==> src/rtl/uart_led_cmd_pkg.sv <==
// Shared types and constants for the UART LED command controller.
package uart_led_cmd_pkg;

  typedef enum logic [1:0] {IDLE, PAYLOAD, SEND, READ} state_t;

  localparam logic [7:0] CMD_WR_U    = 8'h53;
  localparam logic [7:0] CMD_WR_L    = 8'h73;
  localparam logic [7:0] CMD_RD_U    = 8'h52;
  localparam logic [7:0] CMD_RD_L    = 8'h72;
  localparam logic [7:0] ACK_DEFAULT = 8'h41;
  localparam logic [7:0] NAK_DEFAULT = 8'h4E;

endpackage

==> src/rtl/uart_tx_sequencer.sv <==
// Paces bytes into the uart: one-cycle TX_ENABLE when idle, then two guard
// cycles before the uart's idle flag is trusted again.
module uart_tx_sequencer (
  input  logic       clk,
  input  logic       rst,
  input  logic       req,
  input  logic [7:0] data,
  input  logic       tx_idle,
  output logic [7:0] tx_data,
  output logic       tx_enable,
  output logic       done
);

  logic [1:0] guard;

  // done doubles as the fire strobe; the requester advances on the same edge
  assign done = req && (guard == 2'd0) && tx_idle;

  always_ff @(posedge clk or posedge rst) begin
    if (rst) begin
      tx_data   <= 8'h00;
      tx_enable <= 1'b0;
      guard     <= 2'd0;
    end else begin
      tx_enable <= done;
      if (done) begin
        tx_data <= data;
        guard   <= 2'd2;
      end else if (guard != 2'd0) begin
        guard <= guard - 2'd1;
      end
    end
  end

endmodule

==> src/rtl/uart_led_cmd_ctrl.sv <==
// Write/read command controller for a multi-byte LED register over the uart.
// Define UART_LED_CMD_CHECKSUM_EN to add an XOR checksum byte in both directions.
module uart_led_cmd_ctrl
  import uart_led_cmd_pkg::*;
#(
  parameter int         LED_W          = 8,
  parameter int         TIMEOUT_CYCLES = 1200000,
  parameter logic [7:0] ACK_CHAR       = ACK_DEFAULT,
  parameter logic [7:0] NAK_CHAR       = NAK_DEFAULT
) (
  input  logic             CLK,
  input  logic             RST,
  input  logic [7:0]       RX_DATA,
  input  logic             RX_READY,
  input  logic             TX_IDLE,
  output logic [7:0]       TX_DATA,
  output logic             TX_ENABLE,
  output logic [LED_W-1:0] LED,
  output logic             BUSY
);

  localparam int NB = LED_W / 8;
  localparam int CW = $clog2(NB + 1);
  localparam int TW = $clog2(TIMEOUT_CYCLES + 1);
`ifdef UART_LED_CMD_CHECKSUM_EN
  localparam int LAST = NB;
`else
  localparam int LAST = NB - 1;
`endif

  state_t           state;
  logic [LED_W-1:0] shadow;
  logic [LED_W+7:0] shifted;
  logic [CW-1:0]    cnt;
  logic [TW-1:0]    timer;
  logic [7:0]       tx_byte;
  logic [7:0]       seq_data;
  logic             req;
  logic             done;
`ifdef UART_LED_CMD_CHECKSUM_EN
  logic [7:0]       chk;
`endif

  assign shifted = {shadow, RX_DATA};
  assign req     = (state == SEND) || (state == READ);
  assign BUSY    = (state != IDLE);

  always_comb begin
    seq_data = shadow[LED_W-1 -: 8];
    if (state == SEND) seq_data = tx_byte;
`ifdef UART_LED_CMD_CHECKSUM_EN
    else if (cnt == CW'(NB)) seq_data = chk;
`endif
  end

  // shadow holds the incoming payload in PAYLOAD and the LED snapshot in READ
  always_ff @(posedge CLK or posedge RST) begin
    if (RST) begin
      state   <= IDLE;
      LED     <= '0;
      shadow  <= '0;
      cnt     <= '0;
      timer   <= '0;
      tx_byte <= 8'h00;
`ifdef UART_LED_CMD_CHECKSUM_EN
      chk     <= 8'h00;
`endif
    end else begin
      case (state)
        IDLE: if (RX_READY) begin
          cnt   <= '0;
          timer <= '0;
`ifdef UART_LED_CMD_CHECKSUM_EN
          chk   <= 8'h00;
`endif
          if (RX_DATA == CMD_WR_U || RX_DATA == CMD_WR_L) begin
            state  <= PAYLOAD;
            shadow <= '0;
          end else if (RX_DATA == CMD_RD_U || RX_DATA == CMD_RD_L) begin
            state  <= READ;
            shadow <= LED;
          end else begin
            LED <= '0;
          end
        end
        PAYLOAD: if (RX_READY) begin
          timer <= '0;
          cnt   <= cnt + CW'(1);
`ifdef UART_LED_CMD_CHECKSUM_EN
          if (cnt == CW'(NB)) begin
            state <= SEND;
            if (RX_DATA == chk) begin
              LED     <= shadow;
              tx_byte <= ACK_CHAR;
            end else begin
              tx_byte <= NAK_CHAR;
            end
          end else begin
            shadow <= shifted[LED_W-1:0];
            chk    <= chk ^ RX_DATA;
          end
`else
          shadow <= shifted[LED_W-1:0];
          if (cnt == CW'(NB - 1)) begin
            LED     <= shifted[LED_W-1:0];
            tx_byte <= ACK_CHAR;
            state   <= SEND;
          end
`endif
        end else if (timer == TW'(TIMEOUT_CYCLES)) begin
          shadow  <= '0;
          tx_byte <= NAK_CHAR;
          state   <= SEND;
        end else begin
          timer <= timer + TW'(1);
        end
        SEND: if (done) state <= IDLE;
        READ: if (done) begin
          cnt    <= cnt + CW'(1);
          shadow <= shadow << 8;
`ifdef UART_LED_CMD_CHECKSUM_EN
          chk    <= chk ^ shadow[LED_W-1 -: 8];
`endif
          if (cnt == CW'(LAST)) state <= IDLE;
        end
        default: state <= IDLE;
      endcase
    end
  end

  uart_tx_sequencer u_tx_seq (
    .clk      (CLK),
    .rst      (RST),
    .req      (req),
    .data     (seq_data),
    .tx_idle  (TX_IDLE),
    .tx_data  (TX_DATA),
    .tx_enable(TX_ENABLE),
    .done     (done)
  );

endmodule

==> config.mk <==
export PLATFORM = ihp-sg13g2
export DESIGN_NAME = uart_led_cmd_ctrl
export DESIGN_NICKNAME = d
export VERILOG_FILES = /design/src/rtl/uart_led_cmd_pkg.sv /design/src/rtl/uart_tx_sequencer.sv /design/src/rtl/uart_led_cmd_ctrl.sv
export SDC_FILE = /design/constraint.sdc
export NUM_CORES = 1
export LEC_CHECK = 0
export ABC_AREA = 1
export BUFFER_PORTS_ARGS = -buffer_cell sg13g2_buf_2
export CELL_PAD_IN_SITES_DETAIL_PLACEMENT = 1
export CELL_PAD_IN_SITES_GLOBAL_PLACEMENT = 1
export CORE_ASPECT_RATIO = 1.4
export CORE_UTILIZATION = 34
export CTS_CLUSTER_DIAMETER = 50
export DETAILED_ROUTE_END_ITERATION = 16
export GPL_TIMING_DRIVEN = 0
export MAX_ROUTING_LAYER = Metal4
export PLACE_DENSITY_LB_ADDON = 0.1
export REMOVE_ABC_BUFFERS = 1
export SYNTH_ARGS = -nofsm -noshare
export SYNTH_HDL_FRONTEND = slang
export SYNTH_SLANG_ARGS = --single-unit
export TNS_END_PERCENT = 100
==> constraint.sdc <==
create_clock -name CLK -period 1.5 [get_ports CLK]
set_clock_uncertainty 0.2 [all_clocks]
set_input_delay 0.075 -clock CLK [delete_from_list [all_inputs] [get_ports CLK]]
set_output_delay 0.075 -clock CLK [all_outputs]
set_load 0.02 [all_outputs]
==> results of run 1 <==
## power groups by stage
| stage | Combinational (mW) | Clock, mW | Sequential, mW |
|---|---|---|---|
| floorplan | 0.411 | 0 | 2.36 |
| global placement | 0.711 | 0 | 2.34 |
| detailed placement | 0.752 | 0 | 2.33 |
| CTS | 0.932 | 0.831 | 2.31 |
| global route | 1.06 | 0.882 | 2.32 |
| finish | 0.965 | 0.815 | 2.31 |
## sequential cells by signal, summed over array words and instances, names as in the netlist
| register | count |
|---|---|
| u_tx_seq.guard | 2 |
| shadow | 8 |
| u_tx_seq.tx_enable | 1 |
| tx_byte | 3 |
| timer | 21 |
| state | 2 |
| LED | 8 |
| u_tx_seq.tx_data | 8 |
| cnt | 1 |
## what timing repair did
item / in CTS / in global routing
endpoints found under the hold margin: 10 / 0
pin swaps: 15 / 22
setup buffers: 25 / 24
hold buffers: 10 / 0
gates resized for setup: 25 / 27
endpoints found under the setup margin: 39 / 36
## per-layer routing
| layer | GRT usage | wire length (µm) | vias up |
|---|---|---|---|
| Metal5 | - | 0 | - |
| Metal4 | 0 | 233 | 0 |
| Metal3 | 0.08688 | 4361 | 44 |
| Metal2 | 0.1991 | 7263 | 1188 |
| Metal1 | - | - | 1337 |
## worst paths after layout
| path | startpoint | end | slack, ns | cells after the start |
|---|---|---|---|---|
| setup reg to reg | state[1]$_DFFE_PP0P_ | state[0]$_DFFE_PP0P_ | 0.009 | 12 |
| min in group asynchronous | RST | timer[9]$_DFFE_PP0P_ | 0.22 | 4 |
| max in group asynchronous | RST | timer[13]$_DFFE_PP0P_ | 0.44 | 5 |
| hold / removal | u_tx_seq.guard[0]$_DFFE_PP0P_ | u_tx_seq.guard[0]$_DFFE_PP0P_ | 0.06 | 1 |
| setup / recovery | state[1]$_DFFE_PP0P_ | state[0]$_DFFE_PP0P_ | 0.009 | 12 |
| hold reg to reg | u_tx_seq.guard[0]$_DFFE_PP0P_ | u_tx_seq.guard[0]$_DFFE_PP0P_ | 0.06 | 1 |
## cell families after synthesis
group / synth area share
DFF: 0.5230
and+or+nand+nor: 0.2626
buffers and inverters: 0.07425
muxes: 0.03228
AOI/OAI and AO/OA: 0.1079
## cell type report
type | count | area share
clock buffers | 9 | 0.03382
flip-flops and latches | 54 | 0.4247
multi-input cells | 220 | 0.3339
repair buffers | 101 | 0.1607
inverters | 47 | 0.04510
clock inverters | 2 | 0.001735
## through the flow
step / setup slack [ns] / area [µm²] / setup TNS [ns] / power, mW
5_1_grt: -0.1122 / 6276 / -1.250 / 4.269
3_5_place_dp: -0.9699 / 5356 / -11.59 / 3.085
2_1_floorplan: -0.2707 / 4962 / -2.165 / 2.776
3_3_place_gp: -0.8399 / 5225 / -32.74 / 3.046
6_report: 0.008699 / 6276 / 0 / 4.089
4_1_cts: -0.007661 / 6056 / -0.007661 / 4.076
## worst reg2reg max path: cells and delay by family, from the launching register on
| kind | cells | stage delay [ns] |
|---|---|---|
| and+or+nand+nor | 7 | 0.58 |
| buffers and inverters | 5 | 0.40 |
| DFF | 1 | 0.21 |
## cells in the final DEF, fill, tap and decap left out, types with 24 or more instances in the layout
cell       n
buf_1     49
nand2_1   44
dfrbpq_1  43
inv_1     40
buf_2     32
o21ai_1   29
nor2_1    27
nand3_1   24
==> metrics, run 1 <==
crit-path cells=buf_1 > buf_8 > nor2_2 > inv_2 > buf_8 > nor2_2 > buf_8 > nand3_1 > nand3_1 > nand2_1 > nand2_1 > nand2_1; Die Y=179.3 µm; final period utilization=0.9942; hold_ws=0.05754 ns; share of power burned in registers=0.565; crit path DAT=1.36 ns; initial DRC count=160; number of fill cells in the layout=1016; Core Rows=37; Yosys reg bits=54; CP required=1.37 ns; Synth Flop Type=dfrbpq_1; Leakage Power=499.5 nW; maximum clock path buffer count=2; vias in the first global route=2653; 1st-pass router iterations=4; Clock power frac=0.199; pin count of the biggest net entering global routing=9; initial antenna violation count=0; Area contributors post-synth=dfrbpq_1 (52%), nand2_1 (6.7%), o21ai_1 (5.2%); ant diodes=0; # port buffers=29; Commonest cells post-synth=dfrbpq_1 (54), nand2_1 (47), inv_1 (40), nor2_1 (32), o21ai_1 (29); DRC=0; synth warn=1; share of cells above drive strength 1=0.2379; # setup viols final=0; # Taps=0; Num Clock Sinks=54; Hold Fails Final Rpt=0; combinational share of power=0.236; synthesized area=0.005059 mm²; vias per std cell=5.933; register area=0.002665 mm²; PD cells=651.6 mW/mm²; delay-heaviest family, CP=simple AND/OR/NAND/NOR gates; internal power=3.091 mW; status=finished clean; Finished Core Util=0.4369; area of the multi-input gates=0.002096 mm²; net total in the final layout=445; RSZ-0062 raised after global routing=yes; Cell Count Post-Placement=368; worst hold-check path type=reg2reg; Cell Count, Final, Fillers Out=433; CP peak stage delay=0.21 ns; TritonCTS Buffers=9; die area=0.02476 mm²; most numerous cell in the Yosys netlist=dfrbpq_1; synth unique cells=26; clk root buf=buf_8; IO Count=30; post-synthesis sequential area ratio=0.5230; initial core utilization=0.3521; total core area=0.01437 mm²; Slew HR=0.8487; Vias=2569; Area growth syn-to-layout=24.07%; Worst setup SP type=register; total track usage=0.09440; Syn Area/Cell=15.42 µm²; HPWL after detailed placement=8565 µm; switch share=0.2441; f_max=670.6 MHz; highest-delay cell along the critical path=dfrbpq_2; fin. max-slew vios=0; routed len/inst=27.38 µm; worst path bufs/invs=5; CTS tree=built; Crit Path Class=reg2reg; post-route minimum period=1.491 ns; Final GP Congestion=0.6097; worst slew pin tran=0.3795 ns; Die X=138.1 µm; htree depth=3; worst skew pair latency=0.18 ns; Worst-path clk slew=0.03 ns; cell count after synthesis=328; Routed WL=11860 µm; Max FO, Critical Path=4; max-fanout violation count=0; Yosys top cell area share=0.5230; first-pass GRT wire length=18320 µm; area leader, netlist=dfrbpq_1; Final ANT Viol Nets=0; grt total ovfl=0; maximum VDD drop=6010 µV; Crit. End Element=register; Psw=0.9981 mW; MaxCap Viol Count=0
No activity file was read; power rests on OpenSTA's default activity.
==> inputs of run 2 (changes only) <==
--- a/config.mk
+++ b/config.mk
@@ -15,4 +15,5 @@
 export DETAILED_ROUTE_END_ITERATION = 16
 export GPL_TIMING_DRIVEN = 0
+export HOLD_SLACK_MARGIN = 0.08
 export MAX_ROUTING_LAYER = Metal4
 export PLACE_DENSITY_LB_ADDON = 0.1
==> constraint.sdc (replaced) <==
create_clock -name CLK -period 1.5 [get_ports CLK]
set_clock_uncertainty 0.2 [all_clocks]
set_input_delay 0.225 -clock CLK [delete_from_list [all_inputs] [get_ports CLK]]
set_output_delay 0.225 -clock CLK [all_outputs]
set_load 0.02 [all_outputs]
==> run 2 against run 1 <==
Sequential power about the same. Routed wire length shrank 0.63%. Sequential share of layout area up 0.95 points. Critical path type unchanged. Critical endpoint is now timer[19]$_DFFE_PP0P_. Largest cell class unchanged.
==> metrics, run 2 (synthesis gave the netlist of run 1 again) <==
total track usage=0.09353; MaxCap Viol Count=0; PD cells=666.5 mW/mm²; status=finished clean; commonest non-fill, non-tap cells in the layout=buf_1 (49), nand2_1 (44), dfrbpq_1 (43), inv_1 (40), buf_2 (32); total core area=0.01437 mm²; CP required=1.37 ns; largest register by flop count=timer; HPWL after detailed placement=8565 µm; initial core utilization=0.3521; IO Count=30; Num Clock Sinks=54; share of cells above drive strength 1=0.2376; vias in the first global route=2618; f_max=672.6 MHz; fin. max-slew vios=0; Max FO, Critical Path=5; initial antenna violation count=0; Final ANT Viol Nets=0; # port buffers=29; die area=0.02476 mm²; Final GP Congestion=0.6097; Finished Core Util=0.4273; worst hold-check path type=reg2reg; Routed WL=11780 µm; worst skew pair latency=0.18 ns; Core Rows=37; Final TNS setup=0 ns; Hold Fails Final Rpt=0; Worst setup SP type=register; pin count of the biggest net entering global routing=9; Largest register FFs=21; final period utilization=0.9912; Die Y=179.3 µm; Leakage Power=504.4 nW; ant diodes=0; grt total ovfl=0; maximum VDD drop=6012 µV; Slew HR=0.8545; htree depth=3; CTS tree=built; net total in the final layout=437; first-pass GRT wire length=18120 µm; routed len/inst=27.72 µm; max-fanout violation count=0; 1st-pass router iterations=4; maximum clock path buffer count=2; Area growth syn-to-layout=21.34%; vias per std cell=5.981; crit path DAT=1.35 ns; TritonCTS Buffers=9; Die X=138.1 µm; initial DRC count=144; # setup viols final=0; DRC=0; # Taps=0; RSZ-0062 raised after global routing=yes; post-route minimum period=1.487 ns; Vias=2542; number of fill cells in the layout=1030; Crit Path Class=reg2reg; Worst-path clk slew=0.03 ns; clk root buf=buf_8; worst slew pin tran=0.3649 ns; Crit. End Element=register; commonest non-fill, non-tap cell in the layout=buf_1
==> run 2: cell types whose count changed in the layout (fill, tap and decap cells not counted), sizes merged <==
cell	delta
dlygate4sd3	-8
==> run 2: cell type report <==
cell class              count  area, µm²  area share
clock buffers               9      212.3     0.03458
clock inverters             2      10.89    0.001774
inverters                  47      283.0     0.04611
multi-input cells         220       2088      0.3402
flip-flops and latches     54       2665      0.4342
repair buffers             93      878.2      0.1431
==> run 2: worst paths after layout <==
path,depth (start not counted),slack (ns),start,end
min reg2reg,2,0.09,shadow[6]$_DFFE_PP0P_,shadow[6]$_DFFE_PP0P_
max,10,0.01,timer[0]$_DFFE_PP0P_,timer[19]$_DFFE_PP0P_
max reg2reg,10,0.01,timer[0]$_DFFE_PP0P_,timer[19]$_DFFE_PP0P_
min,2,0.09,shadow[6]$_DFFE_PP0P_,shadow[6]$_DFFE_PP0P_
min in group asynchronous,4,0.37,RST,timer[9]$_DFFE_PP0P_
max in group asynchronous,5,0.28,RST,timer[0]$_DFFE_PP0P_
==> run 2: power breakdown <==
group | total, mW | switching, mW | internal, mW
clock | 0.814 | 0.367 | 0.446
sequential | 2.31 | 0.0802 | 2.23
combinational | 0.967 | 0.550 | 0.417
==> run 2: metal layers <==
| metal | wire [µm] | global-route usage |
|---|---|---|
| Metal2 | 7162 | 0.1968 |
| Metal3 | 4433 | 0.08645 |
| Metal4 | 185 | 0 |
| Metal5 | 0 | - |
==> run 2: repair_timing <==
item | CTS | global route
hold buffers | 2 | 0
resized for setup | 25 | 25
hold endpoints to repair | 1 | 0
pin swaps | 15 | 22
setup buffers | 25 | 24
setup endpoints to repair | 39 | 28
==> run 2: metrics by stage <==
step           hold slack [ns]  power [mW]  setup slack (ns)  instances  instance area, µm²
3_5_place_dp           0.04815       3.085           -0.9699        368                5356
2_1_floorplan          0.03170       2.776           -0.2707        321                4962
5_1_grt                 0.1072       4.273           -0.1122        425                6138
4_1_cts                0.09324       4.079         -0.008654        404                5926
3_3_place_gp           0.04221       3.046           -0.8399        350                5225
6_report               0.09073       4.091           0.01315        425                6138
==> run 2: critical path, stage by stage (launching register included) <==
cell and delay (ns):
dfrbpq_2 0.20, nand2_2 0.09, nor2_2 0.08, inv_2 0.04
nor2_2 0.10, nand3_1 0.16, nor3_2 0.17, buf_1 0.12
nand4_1 0.10, nand2_1 0.08, nor2_2 0.04
==> inputs of run 3 (changes only) <==
- CORE_MARGIN: unset -> 22
- CTS_BUF_LIST: unset -> sg13g2_buf_16
==> run 3 against run 2 <==
Sequential share of layout area decreased by 1.0 points. Count of clock-buffer cells in the layout stayed put. Worst hold slack worse by 0.00091 ns. Final area rose by 2.7%. Core utilization barely moved. Die area rose by 12%. Largest cell class unchanged. Fmax is 4.4% higher.
==> metrics, run 3 (synthesis gave the netlist of run 1 again) <==
RSZ-0062 raised after global routing=yes; post-route minimum period=1.425 ns; Leakage Power=520.3 nW; final period utilization=0.9499; Slew HR=0.8585; f_max=701.9 MHz; CP required=1.35 ns; HPWL after detailed placement=8601 µm; TritonCTS Buffers=9; share of cells above drive strength 1=0.2559; reg2reg path depth=12; Largest register FFs=21; Hold EP=shadow[0]$_DFFE_PP0P_; hold_ws=0.08982 ns; commonest non-fill, non-tap cell in the layout=buf_1; grt total ovfl=0; 1st-pass router iterations=4; flop2flop setup slack=0.08 ns; largest register by flop count=timer; Max FO, Critical Path=5; clk root buf=buf_16; MaxCap Viol Count=0; first-pass GRT wire length=17240 µm; max-fanout violation count=0; initial antenna violation count=0; FF-to-FF Start=timer[7]$_DFFE_PP0P_; total core area=0.01475 mm²; Worst Hold Launch=shadow[0]$_DFFE_PP0P_; total track usage=0.07920; Hold Path Cell Cnt=2; DRC=0; IO Count=30; Die X=147.1 µm; CTS tree=built; DP Area=0.005356 mm²; Final ANT Viol Nets=0; net total in the final layout=434; fin. max-slew vios=0; CP dominant cell by count=nand2_2; # port buffers=29; Area growth syn-to-layout=24.68%; Worst setup SP type=register; htree depth=3; Die Y=188.3 µm; Vias=2452; number of fill cells in the layout=1059; Final GP Congestion=0.6554; die area=0.02770 mm²; Setup crit start=timer[7]$_DFFE_PP0P_; maximum clock path buffer count=2; routed len/inst=26.99 µm; Num Clock Sinks=54; crit path DAT=1.27 ns; PD cells=720.0 mW/mm²; Worst-path clk slew=0.02 ns; initial DRC count=60; worst skew pair latency=0.16 ns; initial core utilization=0.3428; crit-path cells=nand2_2 > nor3_2 > nand3_1 > buf_1 > nand2_2 > nand2_2 > buf_8 > nand3b_1 > buf_1 > nand2_2 > nand2_2 > nor2_2; Final TNS setup=0 ns; vias per std cell=5.810; final instance area=0.006307 mm²; maximum VDD drop=5126 µV; CP peak stage delay=0.21 ns; highest-delay cell along the critical path=dfrbpq_2; # setup viols final=0; Hold Fails Final Rpt=0; pin count of the biggest net entering global routing=9; Core Rows=38; status=finished clean; Routed WL=11390 µm; worst hold-check path type=reg2reg; ant diodes=0; worst slew pin tran=0.3549 ns; vias in the first global route=2552; # Taps=0; Reg-to-Reg End=timer[3]$_DFFE_PP0P_; commonest non-fill, non-tap cells in the layout=buf_1 (46), inv_1 (41), nand2_1 (41), dfrbpq_1 (38), buf_2 (33); Crit Path Class=reg2reg; Crit. End Element=register
-- run 3: cell count changes in the layout (fill, tap and decap cells not counted), moves of 3 or more --
cell,change
buf_1,-3
dfrbpq_2,+5
buf_16,+9
nor2_1,-3
buf_8,-11
nand2_1,-3
nand2_2,+3
dfrbpq_1,-5
nor2_2,+3
-- run 3: through the flow --
step             util  std cells  total power [mW]  setup slack [ns]
6_report       0.4274        422             4.541           0.07522
5_1_grt        0.4274        422             4.731          -0.04155
4_1_cts        0.4076        401             4.496          0.004218
3_5_place_dp   0.3630        368             3.080           -0.6865
3_3_place_gp   0.3542        350             3.046           -0.7631
2_1_floorplan       -        321             2.776           -0.2707
-- run 3: how the worst max path moves through the flow --
stage / to / slack [ns] / depth (start not counted)
final: timer[3]$_DFFE_PP0P_ / 0.08 / 12
after global routing: timer[3]$_DFFE_PP0P_ / -0.04 / 14
after CTS: timer[20]$_DFFE_PP0P_ / 0.004 / 10
after detailed placement: shadow[5]$_DFFE_PP0P_ / -0.69 / 8
after global placement: shadow[5]$_DFFE_PP0P_ / -0.76 / 6
after floorplan: shadow[0]$_DFFE_PP0P_ / -0.27 / 6
-- run 3: repair_timing --
action / in CTS / in global routing
pin swaps: 16 / 16
resized for setup: 17 / 34
endpoints found under the setup margin: 39 / 28
setup buffers: 20 / 23
hold endpoints to repair: 1 / 0
hold buffers: 2 / 0
-- run 3: layout make-up --
cell class / instances / area (µm²) / share of cell area
clock buffers: 9 / 408.2 / 0.06473
clock inverters: 2 / 10.89 / 0.001726
inverters: 47 / 284.9 / 0.04517
multi-input cells: 220 / 2096 / 0.3323
flip-flops and latches: 54 / 2674 / 0.4241
repair buffers: 90 / 832.8 / 0.1320
-- run 3: power by group --
| group | switching [mW] | internal, mW |
|---|---|---|
| Clock | 0.423 | 0.876 |
| Sequential | 0.0745 | 2.23 |
| Combinational | 0.532 | 0.400 |
-- run 3: critical path: cells and delay by family (launching register included) --
kind | cells | cell delay, ns
flip-flops | 1 | 0.21
AND/OR/NAND/NOR | 9 | 0.62
buffers and inverters | 3 | 0.29
-- run 3: per-layer routing --
metal / GRT usage / wire [µm] / vias up
Metal3: 0.07973 / 4332 / 12
Metal4: 0 / 73 / 0
Metal1: - / - / 1317
Metal2: 0.1577 / 6982 / 1123
Metal5: - / 0 / -
